$ cat config.mk
export PLATFORM = asap7
export DESIGN_NAME = mem_write_port
export DESIGN_NICKNAME = d
export VERILOG_FILES = /design/src/rtl/mem_write_port.sv
export SDC_FILE = /design/constraint.sdc
export NUM_CORES = 1
export LEC_CHECK = 0
export ABC_AREA = 0
export BUFFER_PORTS_ARGS = -buffer_cell BUFx3_ASAP7_75t_R
export CELL_PAD_IN_SITES_DETAIL_PLACEMENT = 1
export CELL_PAD_IN_SITES_GLOBAL_PLACEMENT = 2
export CORE_UTILIZATION = 42
export CORNER = TC
export CTS_CLUSTER_DIAMETER = 20
export DETAILED_ROUTE_END_ITERATION = 16
export GPL_TIMING_DRIVEN = 0
export PLACE_DENSITY = 0.86
export SLEW_MARGIN = 0
export SYNTH_ARGS = -nofsm -noshare
export SYNTH_HDL_FRONTEND = slang
export SYNTH_SLANG_ARGS = --single-unit
$ cat constraint.sdc
# times in ps, capacitances in fF
create_clock -name clk_i -period 420 [get_ports clk_i]
set_input_delay 63 -clock clk_i [delete_from_list [all_inputs] [get_ports clk_i]]
set_output_delay 63 -clock clk_i [all_outputs]
set_load 2 [all_outputs]
$ cat src/rtl/mem_write_port.sv
// Buffers ALU memory writes in a small FIFO and commits them one at a time to a memory with variable ack latency.
// Optional feature: define MEM_WRITE_COALESCE_EN to merge a request into the newest entry when the addresses match.
module mem_write_port #(
  parameter int width          = 32,
  parameter int mem_addr_width = 16,
  parameter int depth          = 4
) (
  input  logic                         clk_i,
  input  logic                         reset_i,
  input  logic                         w_valid_i,
  input  logic [mem_addr_width-1:0]    w_addr_i,
  input  logic [width-1:0]             w_write_i,
  output logic                         w_ready_o,
  output logic                         mem_en_o,
  output logic [mem_addr_width-1:0]    mem_addr_o,
  output logic [width-1:0]             mem_data_o,
  input  logic                         mem_ack_i,
  output logic [$clog2(depth+1)-1:0]   count_o,
  output logic                         idle_o
);

  localparam int pw = $clog2(depth);
  localparam int cw = $clog2(depth+1);
  localparam logic [cw-1:0] full_cnt = cw'(depth);

  typedef enum logic {IDLE, ISSUE} state_t;

  state_t                    state;
  logic [mem_addr_width-1:0] addr_mem [depth];
  logic [width-1:0]          data_mem [depth];
  logic [pw-1:0]             wr_ptr;
  logic [pw-1:0]             rd_ptr;
  logic [cw-1:0]             count;
  logic [cw-1:0]             count_nxt;
  logic                      accept;
  logic                      pop;
  logic                      push;
  logic                      merge;

  // Ready comes from registered count only; a pop in the same cycle does not free a slot early.
  assign w_ready_o = (count != full_cnt);
  assign accept    = w_valid_i && w_ready_o;
  assign pop       = (state == ISSUE) && mem_ack_i;

`ifdef MEM_WRITE_COALESCE_EN
  logic [pw-1:0] tail_ptr;
  assign tail_ptr = wr_ptr - 1'b1;
  // The head is locked once presented to memory, so a lone issuing entry is never merged into.
  assign merge = accept && (count != '0) && (addr_mem[tail_ptr] == w_addr_i) &&
                 !((state == ISSUE) && (count == cw'(1)));
`else
  assign merge = 1'b0;
`endif

  assign push = accept && !merge;

  always_comb begin
    count_nxt = count;
    if (push && !pop) begin
      count_nxt = count + 1'b1;
    end else if (pop && !push) begin
      count_nxt = count - 1'b1;
    end
  end

  always_ff @(posedge clk_i) begin
    if (reset_i) begin
      state  <= IDLE;
      count  <= '0;
      wr_ptr <= '0;
      rd_ptr <= '0;
    end else begin
      count <= count_nxt;
      if (push) begin
        wr_ptr <= wr_ptr + 1'b1;
      end
      if (pop) begin
        rd_ptr <= rd_ptr + 1'b1;
      end
      case (state)
        IDLE: begin
          if (count != '0) begin
            state <= ISSUE;
          end
        end
        ISSUE: begin
          if (pop && (count_nxt == '0)) begin
            state <= IDLE;
          end
        end
        default: state <= IDLE;
      endcase
    end
  end

  always_ff @(posedge clk_i) begin
    if (!reset_i) begin
      if (push) begin
        addr_mem[wr_ptr] <= w_addr_i;
        data_mem[wr_ptr] <= w_write_i;
      end
`ifdef MEM_WRITE_COALESCE_EN
      if (merge) begin
        data_mem[tail_ptr] <= w_write_i;
      end
`endif
    end
  end

  assign mem_en_o   = (state == ISSUE);
  assign mem_addr_o = addr_mem[rd_ptr];
  assign mem_data_o = data_mem[rd_ptr];
  assign count_o    = count;
  assign idle_o     = (count == '0) && (state == IDLE);

endmodule

$ cat asap7_excerpts/config.mk
# Excerpt of asap7/config.mk
# A value set with ?= is a default, which the design's own settings replace.
export DONT_USE_CELLS          = *x1p*_ASAP7* *xp*_ASAP7*
export DONT_USE_CELLS          += SDF* ICG*
export PLACE_DENSITY ?= 0.60
export MIN_ROUTING_LAYER       ?= M2
export MIN_CLK_ROUTING_LAYER   ?= M4
export MAX_ROUTING_LAYER       ?= M7
$ cat asap7_excerpts/tech.lef
# Excerpt of asap7/lef/asap7_tech_1x_201209.lef
LAYER M2
  TYPE ROUTING ;
  DIRECTION HORIZONTAL ;
  WIDTH 0.018 ;
  PITCH 0.045 0.036 ;
END M2
LAYER M3
  TYPE ROUTING ;
  DIRECTION VERTICAL ;
  PITCH 0.036 ;
  WIDTH 0.018 ;
END M3
LAYER M4
  TYPE ROUTING ;
  DIRECTION HORIZONTAL ;
  PITCH 0.048 ;
  WIDTH 0.024 ;
END M4
LAYER M5
  TYPE ROUTING ;
  DIRECTION VERTICAL ;
  PITCH 0.048 ;
  WIDTH 0.024 ;
END M5
LAYER M6
  TYPE ROUTING ;
  DIRECTION HORIZONTAL ;
  PITCH 0.064 ;
  WIDTH 0.032 ;
END M6
LAYER M7
  TYPE ROUTING ;
  DIRECTION VERTICAL ;
  PITCH 0.064 ;
  WIDTH 0.032 ;
  TYPE ROUTING ;
  DIRECTION VERTICAL ;
END M7
# Excerpt of asap7/lef/asap7sc7p5t_28_R_1x_220121a.lef
SITE asap7sc7p5t
  CLASS CORE ;
  SIZE 0.054 BY 0.270 ;
END asap7sc7p5t
$ cat asap7_excerpts/setRC.tcl
# Excerpt of asap7/setRC.tcl
# Resistance in kohm and capacitance in fF, per um of wire. Final timing uses extracted values instead.
set_layer_rc -layer M2 -resistance 4.62311E-02 -capacitance 1.84542E-01
set_layer_rc -layer M3 -resistance 3.63251E-02 -capacitance 1.53955E-01
set_layer_rc -layer M4 -resistance 2.03083E-02 -capacitance 1.89434E-01
set_layer_rc -layer M5 -resistance 1.93005E-02 -capacitance 1.71593E-01
set_layer_rc -layer M6 -resistance 1.18619E-02 -capacitance 1.76146E-01
set_layer_rc -layer M7 -resistance 1.25311E-02 -capacitance 1.47030E-01
set_wire_rc -signal -resistance 3.23151E-02 -capacitance 1.73323E-01
set_wire_rc -clock -resistance 5.13971E-02 -capacitance 1.44549E-01
$ cat asap7_excerpts/cells.lib
/* An excerpt, not the whole library; the values are those that the flow read. It holds, for a
   selection of cell families, the type with the most total area after synthesis of run 1. Some
   cells of the worst setup path after synthesis of run 1 are included. Some of that path's arcs
   have their delay table, with only the index points near the path's slews and loads. Of an arc's
   conditions, only those that set its delay on the path are kept. Further tables are examples, with
   their first few index points only. All files have the units and conditions of the first.
   Everything else is left out. */
/* asap7/lib/NLDM/asap7sc7p5t_AO_RVT_TT_nldm_211120.lib.gz */
library (asap7sc7p5t_AO_RVT_TT_nldm_211120) {
  delay_model : table_lookup;
  capacitive_load_unit (1,ff);
  leakage_power_unit : "1pW";
  time_unit : "1ps";
  voltage_unit : "1V";
  input_threshold_pct_fall : 50;
  input_threshold_pct_rise : 50;
  nom_temperature : 25;
  nom_voltage : 0.7;
  output_threshold_pct_fall : 50;
  output_threshold_pct_rise : 50;
  slew_lower_threshold_pct_fall : 10;
  slew_lower_threshold_pct_rise : 10;
  slew_upper_threshold_pct_fall : 90;
  slew_upper_threshold_pct_rise : 90;
  operating_conditions (PVT_0P7V_25C) {
    process : 1;
    temperature : 25;
    voltage : 0.7;
  }
  lu_table_template (delay_template_7x7_x1) {
    variable_1 : input_net_transition;
    variable_2 : total_output_net_capacitance;
  }
  power_lut_template (power_template_7x7_x1) {
    variable_1 : input_transition_time;
    variable_2 : total_output_net_capacitance;
  }
  cell (AO21x1_ASAP7_75t_R) {
    area : 0.08748;
    leakage_power () {
      value : 121.333;
    }
    pin (Y) {
      direction : output;
      function : "(A1 * A2) + (B)";
      max_capacitance : 46.08;
      timing () {
        related_pin : "B";
        timing_sense : positive_unate;
        timing_type : combinational;
        when : "(!A1 * A2)";
        cell_fall (delay_template_7x7_x1) {
          index_1 ("10, 20, 40");
          index_2 ("1.44, 2.88");
          values ( \
            "25.1099, 30.3734", \
            "27.6486, 32.9208", \
            "32.0751, 37.433" \
          );
        }
      }
      internal_power () {
        related_pin : "B";
        when : "(!A1 * !A2)";
        rise_power (power_template_7x7_x1) {
          index_1 ("5, 10, 20");
          index_2 ("0.72, 1.44, 2.88");
          values ( \
            "0.101072, 0.105126, 0.108445", \
            "0.096912, 0.100737, 0.104178", \
            "0.092836, 0.0960597, 0.100402" \
          );
        }
      }
    }
    pin (A1) {
      direction : input;
      capacitance : 0.556025;
    }
    pin (A2) {
      direction : input;
      capacitance : 0.57002;
    }
    pin (B) {
      direction : input;
      capacitance : 0.570737;
    }
  }
}
/* asap7/lib/NLDM/asap7sc7p5t_INVBUF_RVT_TT_nldm_220122.lib.gz */
library (asap7sc7p5t_INVBUF_RVT_TT_nldm_211120) {
  lu_table_template (delay_template_7x7_x1) {
    variable_1 : input_net_transition;
    variable_2 : total_output_net_capacitance;
  }
  cell (BUFx2_ASAP7_75t_R) {
    area : 0.0729;
    leakage_power () {
      value : 136.426;
    }
    pin (Y) {
      direction : output;
      function : "A";
      max_capacitance : 92.16;
      timing () {
        related_pin : "A";
        timing_sense : positive_unate;
        timing_type : combinational;
        cell_rise (delay_template_7x7_x1) {
          index_1 ("20, 40");
          index_2 ("2.88, 5.76, 11.52");
          values ( \
            "25.515, 31.5351, 43.0399", \
            "31.04, 37.1229, 48.6769" \
          );
        }
      }
    }
    pin (A) {
      direction : input;
      capacitance : 0.534279;
    }
  }
}
/* asap7/lib/NLDM/asap7sc7p5t_OA_RVT_TT_nldm_211120.lib.gz */
library (asap7sc7p5t_OA_RVT_TT_nldm_211120) {
  lu_table_template (delay_template_7x7_x1) {
    variable_1 : input_net_transition;
    variable_2 : total_output_net_capacitance;
  }
  cell (OA211x2_ASAP7_75t_R) {
    area : 0.11664;
    leakage_power () {
      value : 158.446;
    }
    pin (Y) {
      direction : output;
      function : "(A1 * B * C) + (A2 * B * C)";
      max_capacitance : 92.16;
      timing () {
        related_pin : "B";
        timing_sense : positive_unate;
        timing_type : combinational;
        when : "(A1 * A2 * C)";
        cell_fall (delay_template_7x7_x1) {
          index_1 ("5, 10, 20, 40");
          index_2 ("1.44, 2.88");
          values ( \
            "35.09, 39.0991", \
            "36.8354, 40.8781", \
            "40.1358, 44.159", \
            "47.7278, 51.6978" \
          );
        }
      }
    }
    pin (A1) {
      direction : input;
      capacitance : 0.488092;
    }
    pin (A2) {
      direction : input;
      capacitance : 0.516908;
    }
    pin (B) {
      direction : input;
      capacitance : 0.393812;
    }
    pin (C) {
      direction : input;
      capacitance : 0.404454;
    }
  }
}
/* asap7/lib/NLDM/asap7sc7p5t_SEQ_RVT_TT_nldm_220123.lib */
library (asap7sc7p5t_SEQ_RVT_TT_nldm_220123) {
  lu_table_template (delay_template_7x7) {
    variable_1 : input_net_transition;
    variable_2 : total_output_net_capacitance;
  }
  power_lut_template (passive_power_template_7x1) {
    variable_1 : input_transition_time;
  }
  cell (DFFHQNx1_ASAP7_75t_R) {
    area : 0.2916;
    leakage_power () {
      value : 229.737;
    }
    pin (QN) {
      direction : output;
      function : "IQN";
      max_capacitance : 46.08;
      timing () {
        related_pin : "CLK";
        timing_sense : non_unate;
        timing_type : rising_edge;
        cell_rise (delay_template_7x7) {
          index_1 ("5, 10, 20");
          index_2 ("1.44, 2.88, 5.76");
          values ( \
            "51.7585, 59.6949, 73.0025", \
            "53.4897, 61.4278, 74.7336", \
            "56.7494, 64.6866, 77.9935" \
          );
        }
      }
    }
    pin (CLK) {
      direction : input;
      capacitance : 0.474736;
      internal_power () {
        when : "(!D * !QN)";
        fall_power (passive_power_template_7x1) {
          index_1 ("5, 10");
          values ( \
            "0.573837, 0.570405" \
          );
        }
      }
    }
    pin (D) {
      direction : input;
      capacitance : 0.558822;
    }
    ff (IQN,IQNN) {
      clocked_on : "CLK";
      next_state : "!D";
    }
  }
}
/* asap7/lib/NLDM/asap7sc7p5t_SIMPLE_RVT_TT_nldm_211120.lib.gz */
library (asap7sc7p5t_SIMPLE_RVT_TT_nldm_211120) {
  lu_table_template (delay_template_7x7_x1) {
    variable_1 : input_net_transition;
    variable_2 : total_output_net_capacitance;
  }
  cell (NAND2x1_ASAP7_75t_R) {
    area : 0.08748;
    leakage_power () {
      value : 91.2355;
    }
    pin (Y) {
      direction : output;
      function : "(!A) + (!B)";
      max_capacitance : 46.08;
      timing () {
        related_pin : "B";
        timing_sense : negative_unate;
        timing_type : combinational;
        cell_fall (delay_template_7x7_x1) {
          index_1 ("40, 80");
          index_2 ("0.72, 1.44");
          values ( \
            "12.9037, 16.8992", \
            "15.9811, 21.3879" \
          );
        }
      }
    }
    pin (A) {
      direction : input;
      capacitance : 0.990183;
    }
    pin (B) {
      direction : input;
      capacitance : 0.990331;
    }
  }
}
The excerpt's cells in the synthesized netlist of run 1

Cells by type:

| cell type                     | count | area of all instances (um2) |
|---|---|---|
| DFFHQNx1                      | 202   | 58.903 |
| AO21x1                        | 242   | 21.170 |
| NAND2x1                       | 98    | 8.573 |
| OA211x2                       | 53    | 6.182 |
| BUFx2                         | 67    | 4.884 |
| types not in the excerpt (19) | 408   | 36.202 |
| total                         | 1070  | 135.915 |

Worst setup path after synthesis of run 1, arc by arc

OpenSTA, ideal clock, no wires.

Path kind: reg2out
Launch clock arrival: 0.0 ps

Arcs:

| cell type | arc       | edges        | input transition (ps) | load (fF) | arc delay (ps) |
|---|---|---|---|---|---|
| DFFHQNx1  | CLK -> QN | rise -> rise | 0.0                   | 1.60      | 50.9 |
| BUFx2     | A -> Y    | rise -> rise | 26.2                  | 5.34      | 32.4 |
| BUFx2     | A -> Y    | rise -> rise | 27.3                  | 9.89      | 41.8 |
| NAND2x1   | B -> Y    | rise -> fall | 46.8                  | 0.39      | 11.5 |
| OA211x2   | B -> Y    | fall -> fall | 13.5                  | 0.57      | 35.6 |
| AO21x1    | B -> Y    | fall -> fall | 12.6                  | 2.00      | 27.8 |

Arrival time: 200.0 ps
Data required time: 357.0 ps
Path slack: 157.0 ps

==> qor.yml, run 1 <==
sta:
  slew-limit-headroom: 0.767
  period_needed_ps: 404
  setup_viol: 0
  fin_skew_ps: 6.86
  rsz0062_at_grt: "false"
  hold_violations: 0
  worst_pin_slew_ps: 74.5
  fin_ws_ps: 16.5
  slew_violations: 0
  tns_ps: 0
  clock.fmax_mhz: 2480
  period_share: 0.961
clocking:
  cts-root-buf: "BUFx4"
  post_cts_resized: 0
  cts_max_level: 1
  path_clk_slew_ps: 16
  cts.path.max_buffers: 3
  clock_latency_ps: 95
  cts_tree: "done"
  numCtsBuffers: 25
  cts_sinks: 202
worst_setup_path:
  criticalPathCategory: "reg2out"
  rr_endpoint: "addr_mem[3][7]"
  critPathLaunchType: "flop"
  critPathCaptureType: "output pin"
  critPathArrivalTime_ps: 341
  required_ps: 357
  r2r_start: "count_o[1]"
  path_max_fanout: 10
  regToRegSetupSlack_ps: 148
  reg2reg_depth: 6
layout:
  nFillCells: 2224
  diodes: 0
  post-route-cell-area_um2: 158
  nets: 1302
  area_growth_pct: 16.5
  fin_util: 0.496
  layout-drive-gt1-share: 0.319
detailed_routing:
  route.m3.wl_um: 1560
  wl_per_cell_um: 2.32
  vias_per_cell: 7.13
  wl_m4_um: 184
  vias: 9958
  wl_m2_um: 1400
  top_layer_used: "M5"
  ant_nets: 0
  drt-total-wl_um: 3240
  first_pass_iters: 3
  drt_iter0_drc: 146
  drc: 0
run:
  drv_cap: 0
logic_synthesis:
  mappedNetlistArea_um2: 136
  netlist_instances: 1070
  async_reset_ff_frac: 0
  synth-seq-area-share: 0.433
  synth_ff_type: "DFFHQNx1"
  yosysTopAreaCellShare: 0.433
  ys_types: 24
  ys_ff_latch: 202
  ys_warn_count: 1
  synthesis.nets: 1122
  synthTopCellsByArea: "DFFHQNx1 43%, AO21x1 16%, AOI21x1 8.3%"
  yosysTopAreaCell: "DFFHQNx1"
  avgSynthCellArea_um2: 0.127
place:
  hpwl_um: 2240
  place.gp.congestion: 0.546
  place_area_um2: 149
  portBuffers: 104
  place_ws_ps: 115
global_route:
  grt_max_degree: 12
  grt_usage: 0.0976
  grt_pass1_wl_um: 5030
  grt_overflow: 0
  first_global_vias: 9669
min_path:
  hold_depth: 3
  min_path_type: "in2reg"
  hold_start: "w_write_i[8]"
  whs_endpoint: "data_mem[0][8]"
die:
  core_um2: 319
  die-area_um2: 400
  start_util: 0.425
  die_w_um: 20.0
  num_rows: 66
  ios: 106
  die_h_um: 20.0
status:
  status: "finished clean"
power:
  power-per-cell-area_nw_per_um2: 13800
  peakVddDrop_mv: 2.94
  p_leak_nw: 134
  finalPower_mw: 2.19
Yosys cell counts, drive strengths merged (2+ instances only):
master	instances
AND2	4
AND3	52
AND4	4
AND5	2
AO21	242
AOI21	97
BUF	93
DFFHQN	202
INV	107
NAND2	100
NOR2	50
OA21	51
OA211	53
OAI21	2
OR2	3
OR3	5
repair_timing:
action,CTS,global route
setup buffers,0,0
hold buffers,49,0
endpoints found under the setup margin,0,0
hold endpoints to repair,173,0
state kept, by name, indices dropped and copies added (netlist names), named ones only:
signal and cells:
addr_mem 64, mem_en_o 1, count_o 3, data_mem 128, rd_ptr 2, wr_ptr 2
placed cells by master, fill, tap and decap left out, types with 4 or more instances in the layout:
cell type,instances
OA211x2,53
AO21x1,242
NOR2x1,50
BUFx6f,14
OR3x1,5
BUFx8,22
BUFx4f,14
AND3x1,52
DFFHQNx1,202
INVx1,107
BUFx3,112
AOI21x1,97
OA21x2,51
AND4x1,4
NAND2x1,98
BUFx2,122
cells by family (layout without fill, tap and decap cells):
group                     Yosys count  after routing  share of synthesized area
AOI/OAI and AO/OA                 445            445                      0.325
xor gates and xnor gates            2              2                    0.00236
buffers and inverters             200            395                     0.0940
DFF                               202            202                      0.433
and+or+nand+nor                   221            221                      0.146
through the flow:
stage                     instances  hold WS, ps
final                          1397         7.45
after global routing           1397        0.799
after CTS                      1397         3.65
after detailed placement       1306         65.1
after global placement         1306         64.9
after floorplan                1070         63.6
worst max path at each step:
stage,start,end,slack (ps),cells after the start
floorplan,flop,mem_addr_o[0],157,5
CTS,flop,mem_addr_o[1],12,6
global placement,flop,mem_addr_o[1],117,6
global route,flop,mem_addr_o[1],0.4,6
detailed placement,flop,mem_addr_o[1],115,6
finish,flop,mem_addr_o[1],16,6
critical path, cell delays in order, from the launching register on:
cell and delay (ps):
DFFHQNx1 57, BUFx2 37, BUFx2 50, NAND2x1 14, OA211x2 37, AO21x1 27
BUFx3 22
power by group:
part | leakage [nW] | internal (mW) | switching [mW]
clock | 7.69 | 0.256 | 0.202
combinational | 80.1 | 0.415 | 0.299
sequential | 46.0 | 0.893 | 0.121
total | 134 | 1.56 | 0.622
cell type report:
cell class	count	area, um2	area share
clock buffers	42	5.96	0.0376
plain buffers	93	8.09	0.0511
repair buffers	153	12.7	0.0800
multi-input cells	668	64.2	0.406
inverters	107	4.68	0.0295
flip-flops and latches	202	58.9	0.372
well taps	132	3.85	0.0243
metal layers:
layer / track usage / up-vias
M1: - / 3953
M2: 0.234 / 5544
M3: 0.202 / 375
M4: 0.0152 / 86
M5: 0.0211 / 0
M6: 0 / 0
M7: 0 / -
(Power assumes the default switching activity.)
==> run 2, diff against run 1 <==
MAX_ROUTING_LAYER = M5   (was unset)
==> qor.yml, run 2 (synthesis results as in run 1) <==
clocking:
  path_clk_slew_ps: 17
  cts_tree: "done"
  cts-hold-fix-buffers: 49
  cts.path.max_buffers: 3
  postCtsSetupRepairBufs: 0
  cts-root-buf: "BUFx4"
  post_cts_resized: 0
  cts_max_level: 1
  clock_latency_ps: 95
  cts_sinks: 202
  numCtsBuffers: 25
layout:
  layout-drive-gt1-share: 0.319
  top_register: "data_mem"
  layout_common_cells: "242 x AO21x1, 202 x DFFHQNx1, 122 x BUFx2"
  area_growth_pct: 16.5
  post-route-cell-area_um2: 158
  layout.cells.non_filler: 1397
  largest_reg_flops: 128
  multi_input_area_um2: 64.2
  final_common_cell: "AO21x1"
  nets: 1302
  nFillCells: 2224
  diodes: 0
  seq_area_um2: 58.9
die:
  core_um2: 319
  die_h_um: 20.0
  die_w_um: 20.0
  die-area_um2: 400
  ios: 106
  start_util: 0.425
  num_rows: 66
worst_setup_path:
  slowest_stage: "DFFHQNx1"
  critPathCaptureType: "output pin"
  path_max_fanout: 10
  critPathLaunchType: "flop"
  cp_top_family: "buffers and inverters"
  slowest_delay_ps: 57
  r2r_start: "count_o[1]"
  regToRegSetupSlack_ps: 147
  critPathArrivalTime_ps: 340
  criticalPathCategory: "reg2out"
  crit_chain: "BUFx2, BUFx2, NAND2x1, OA211x2, AO21x1, BUFx3"
  critical_path_buf_inv_count: 3
  crit_top_cell: "BUFx2"
  reg2reg_depth: 6
  rr_endpoint: "addr_mem[3][7]"
  required_ps: 357
min_path:
  hold_start: "w_write_i[13]"
  hold_depth: 3
  whs_endpoint: "data_mem[1][13]"
  min_path_type: "in2reg"
detailed_routing:
  vias_per_cell: 7.12
  drt-total-wl_um: 3240
  drt_iter0_drc: 156
  drc: 0
  vias: 9951
  ant_nets: 0
  wl_per_cell_um: 2.32
  first_pass_iters: 3
global_route:
  grt.busiest_layer: "M2"
  m3_usage: 0.203
  grt_overflow: 0
  grt_pass1_wl_um: 5030
  use_m2: 0.234
  first_global_vias: 9660
  m4_usage: 0.0139
  grt_max_degree: 12
  grt_usage: 0.127
place:
  dp.cells: 1306
  hpwl_um: 2240
  place.gp.congestion: 0.583
  place_area_um2: 149
  portBuffers: 104
status:
  status: "finished clean"
sta:
  tns_ps: 0
  worst_pin_slew_ps: 74.2
  fin_skew_ps: 6.80
  period_needed_ps: 403
  clock.fmax_mhz: 2480
  hold_violations: 0
  slew-limit-headroom: 0.768
  rsz0062_at_grt: "false"
  slew_violations: 0
  setup_viol: 0
  period_share: 0.960
power:
  power-per-cell-area_nw_per_um2: 13800
  p_leak_nw: 134
  peakVddDrop_mv: 2.94
run:
  drv_cap: 0
-- run 2: cell counts in the layout (fill, tap and decap cells not counted) --
Identical to the previous run, type by type.
-- run 2: worst reg2reg max path, delay by kind of cell (launching register included) --
family,cells,stage delay (ps)
buf+inv,3,97
flops,1,76
compound gates,2,59
simple gates,1,27
-- run 2: final cells by class --
| type | instances | share of cell area |
|---|---|---|
| plain buffers | 93 | 0.0511 |
| repair buffers | 153 | 0.0800 |
| clock buffers | 42 | 0.0376 |
| multi-input cells | 668 | 0.406 |
| well taps | 132 | 0.0243 |
| flip-flops and latches | 202 | 0.372 |
| inverters | 107 | 0.0295 |
-- run 2: metrics by stage --
stage | power [mW] | setup WS [ps] | hold slack, ps | util
2_1_floorplan | 1.59 | 157 | 63.6 | -
3_3_place_gp | 1.73 | 116 | 64.9 | 0.466
3_5_place_dp | 1.74 | 115 | 65.1 | 0.466
4_1_cts | 2.20 | 11.6 | 3.60 | 0.496
5_1_grt | 2.26 | 0.469 | 0.654 | 0.496
6_report | 2.19 | 16.7 | 7.77 | 0.496
-- run 2: worst max path at each step --
stage | slack [ps] | cells past startpoint | endpoint
floorplan | 157 | 5 | mem_addr_o[0]
global placement | 116 | 6 | mem_addr_o[1]
detailed placement | 115 | 6 | mem_addr_o[1]
CTS | 12 | 6 | mem_addr_o[1]
global route | 0.5 | 6 | mem_addr_o[1]
finish | 17 | 6 | mem_addr_o[1]
-- run 2: report_power, final --
group / switching (mW) / total (mW) / internal [mW]
Combinational: 0.299 / 0.715 / 0.415
Clock: 0.203 / 0.459 / 0.256
Sequential: 0.121 / 1.01 / 0.893
-- run 2: layer usage --
metal / share of wire / up-vias / routed length [um]
M7: 0 / - / 0
M6: 0 / 0 / 0
M5: 0.027 / 0 / 89
M4: 0.053 / 86 / 170
M3: 0.48 / 362 / 1570
M2: 0.44 / 5550 / 1410
M1: - / 3953 / -
==> run 3, diff against run 2 <==
RECOVER_POWER = 50   (was unset)
==> qor.yml, run 3 (synthesis results as in run 1) <==
sta:
  hold_ws_ps: 7.67
  slew-limit-headroom: 0.767
  hold_violations: 0
  period_needed_ps: 405
  clock.fmax_mhz: 2470
  rsz0062_at_grt: "false"
  tns_ps: 0
  worst_pin_slew_ps: 74.6
  slew_violations: 0
  fin_skew_ps: 7.08
  period_share: 0.964
  setup_viol: 0
clocking:
  cts_sinks: 202
  cts_tree: "done"
  cts_max_level: 1
  cts.path.max_buffers: 3
  numCtsBuffers: 25
  post_cts_resized: 0
  clock_latency_ps: 96
  cts-root-buf: "BUFx4"
  path_clk_slew_ps: 17
status:
  status: "finished clean"
layout:
  final_common_cell: "AO21x1"
  post-route-cell-area_um2: 157
  area_growth_pct: 15.8
  diodes: 0
  layout-drive-gt1-share: 0.318
  nets: 1302
  largest_reg_flops: 128
  nFillCells: 2231
  seq_area_um2: 58.9
  layout_common_cells: "242 x AO21x1, 202 x DFFHQNx1, 137 x BUFx2"
  top_register: "data_mem"
  multi_input_area_um2: 64.1
die:
  core_um2: 319
  die-area_um2: 400
  ios: 106
  num_rows: 66
  start_util: 0.425
  die_w_um: 20.0
  die_h_um: 20.0
power:
  switching_share: 0.285
  power-per-cell-area_nw_per_um2: 13900
  power.share.combinational: 0.325
  p_int_mw: 1.56
  power_frac_clock: 0.210
  peakVddDrop_mv: 2.95
  power.switching_mw: 0.622
  p_leak_nw: 132
  pwr-share-seq: 0.465
worst_setup_path:
  critPathCaptureType: "output pin"
  required_ps: 357
  criticalPathCategory: "reg2out"
  path_max_fanout: 10
  critPathArrivalTime_ps: 342
  critPathLaunchType: "flop"
detailed_routing:
  route.m3.wl_um: 1560
  wl_m2_um: 1420
  wl_per_cell_um: 2.31
  wl_m4_um: 168
  vias_per_cell: 7.12
  drc: 0
  drt-total-wl_um: 3230
  first_pass_iters: 3
  vias: 9952
  drt_iter0_drc: 139
  ant_nets: 0
run:
  drv_cap: 0
global_route:
  grt_pass1_wl_um: 5030
  first_global_vias: 9660
  grt_overflow: 0
  grt_max_degree: 12
  grt_usage: 0.127
place:
  hpwl_um: 2240
  place.gp.congestion: 0.583
  place_area_um2: 149
  portBuffers: 104
min_path:
  min_path_type: "in2reg"
-- run 3: worst paths after layout --
check,to,depth (start not counted),slack [ps],start
worst min register to register,data_mem[2][16],2,65,data_mem[2][16]
worst min-delay path,data_mem[1][13],3,8,w_write_i[13]
worst max register to register,addr_mem[0][12],8,84,count_o[0]
worst max-delay path,mem_addr_o[1],6,15,flop
-- run 3: critical path, stage by stage (launching register included) --
cell and delay [ps]:
DFFHQNx1 57, BUFx2 38, BUFx2 50, NAND2x1 13, OA211x2 37, AO21x1 27, BUFx3 23
-- run 3: power groups by stage --
stage                     sequential (mW)  clock, mW  combinational, mW
final                                1.01      0.459              0.710
after global routing                 1.03      0.484              0.749
after CTS                            1.02      0.463              0.719
after detailed placement             1.04          0              0.708
after global placement               1.03          0              0.702
after floorplan                      1.02          0              0.569
-- run 3: per-layer routing --
layer / track usage / part of all wire / vias up
M5: 0.0201 / 0.027 / 0
M3: 0.203 / 0.48 / 367
M2: 0.234 / 0.44 / 5545
M7: - / 0 / -
M4: 0.0139 / 0.052 / 87
M1: - / - / 3953
M6: - / 0 / 0
-- run 3: layout make-up --
type,count,area share
Sequential cell,202,0.374
Timing Repair Buffer,153,0.0805
Inverter,107,0.0297
Buffer,93,0.0461
Multi-Input combinational cell,668,0.407
Tap cell,132,0.0244
Clock buffer,42,0.0379
-- run 3: through the flow --
stage          cells  utilization  power [mW]  setup WS [ps]
2_1_floorplan   1070            -        1.59            157
5_1_grt         1397        0.493        2.26          0.469
3_3_place_gp    1306        0.466        1.73            116
6_report        1397        0.493        2.18           15.3
4_1_cts         1397        0.496        2.20           11.6
3_5_place_dp    1306        0.466        1.74            115
-- run 3: timing repair --
item                      CTS  global route
hold buffers               49             0
hold endpoints to repair  173             0
setup buffers               0             0
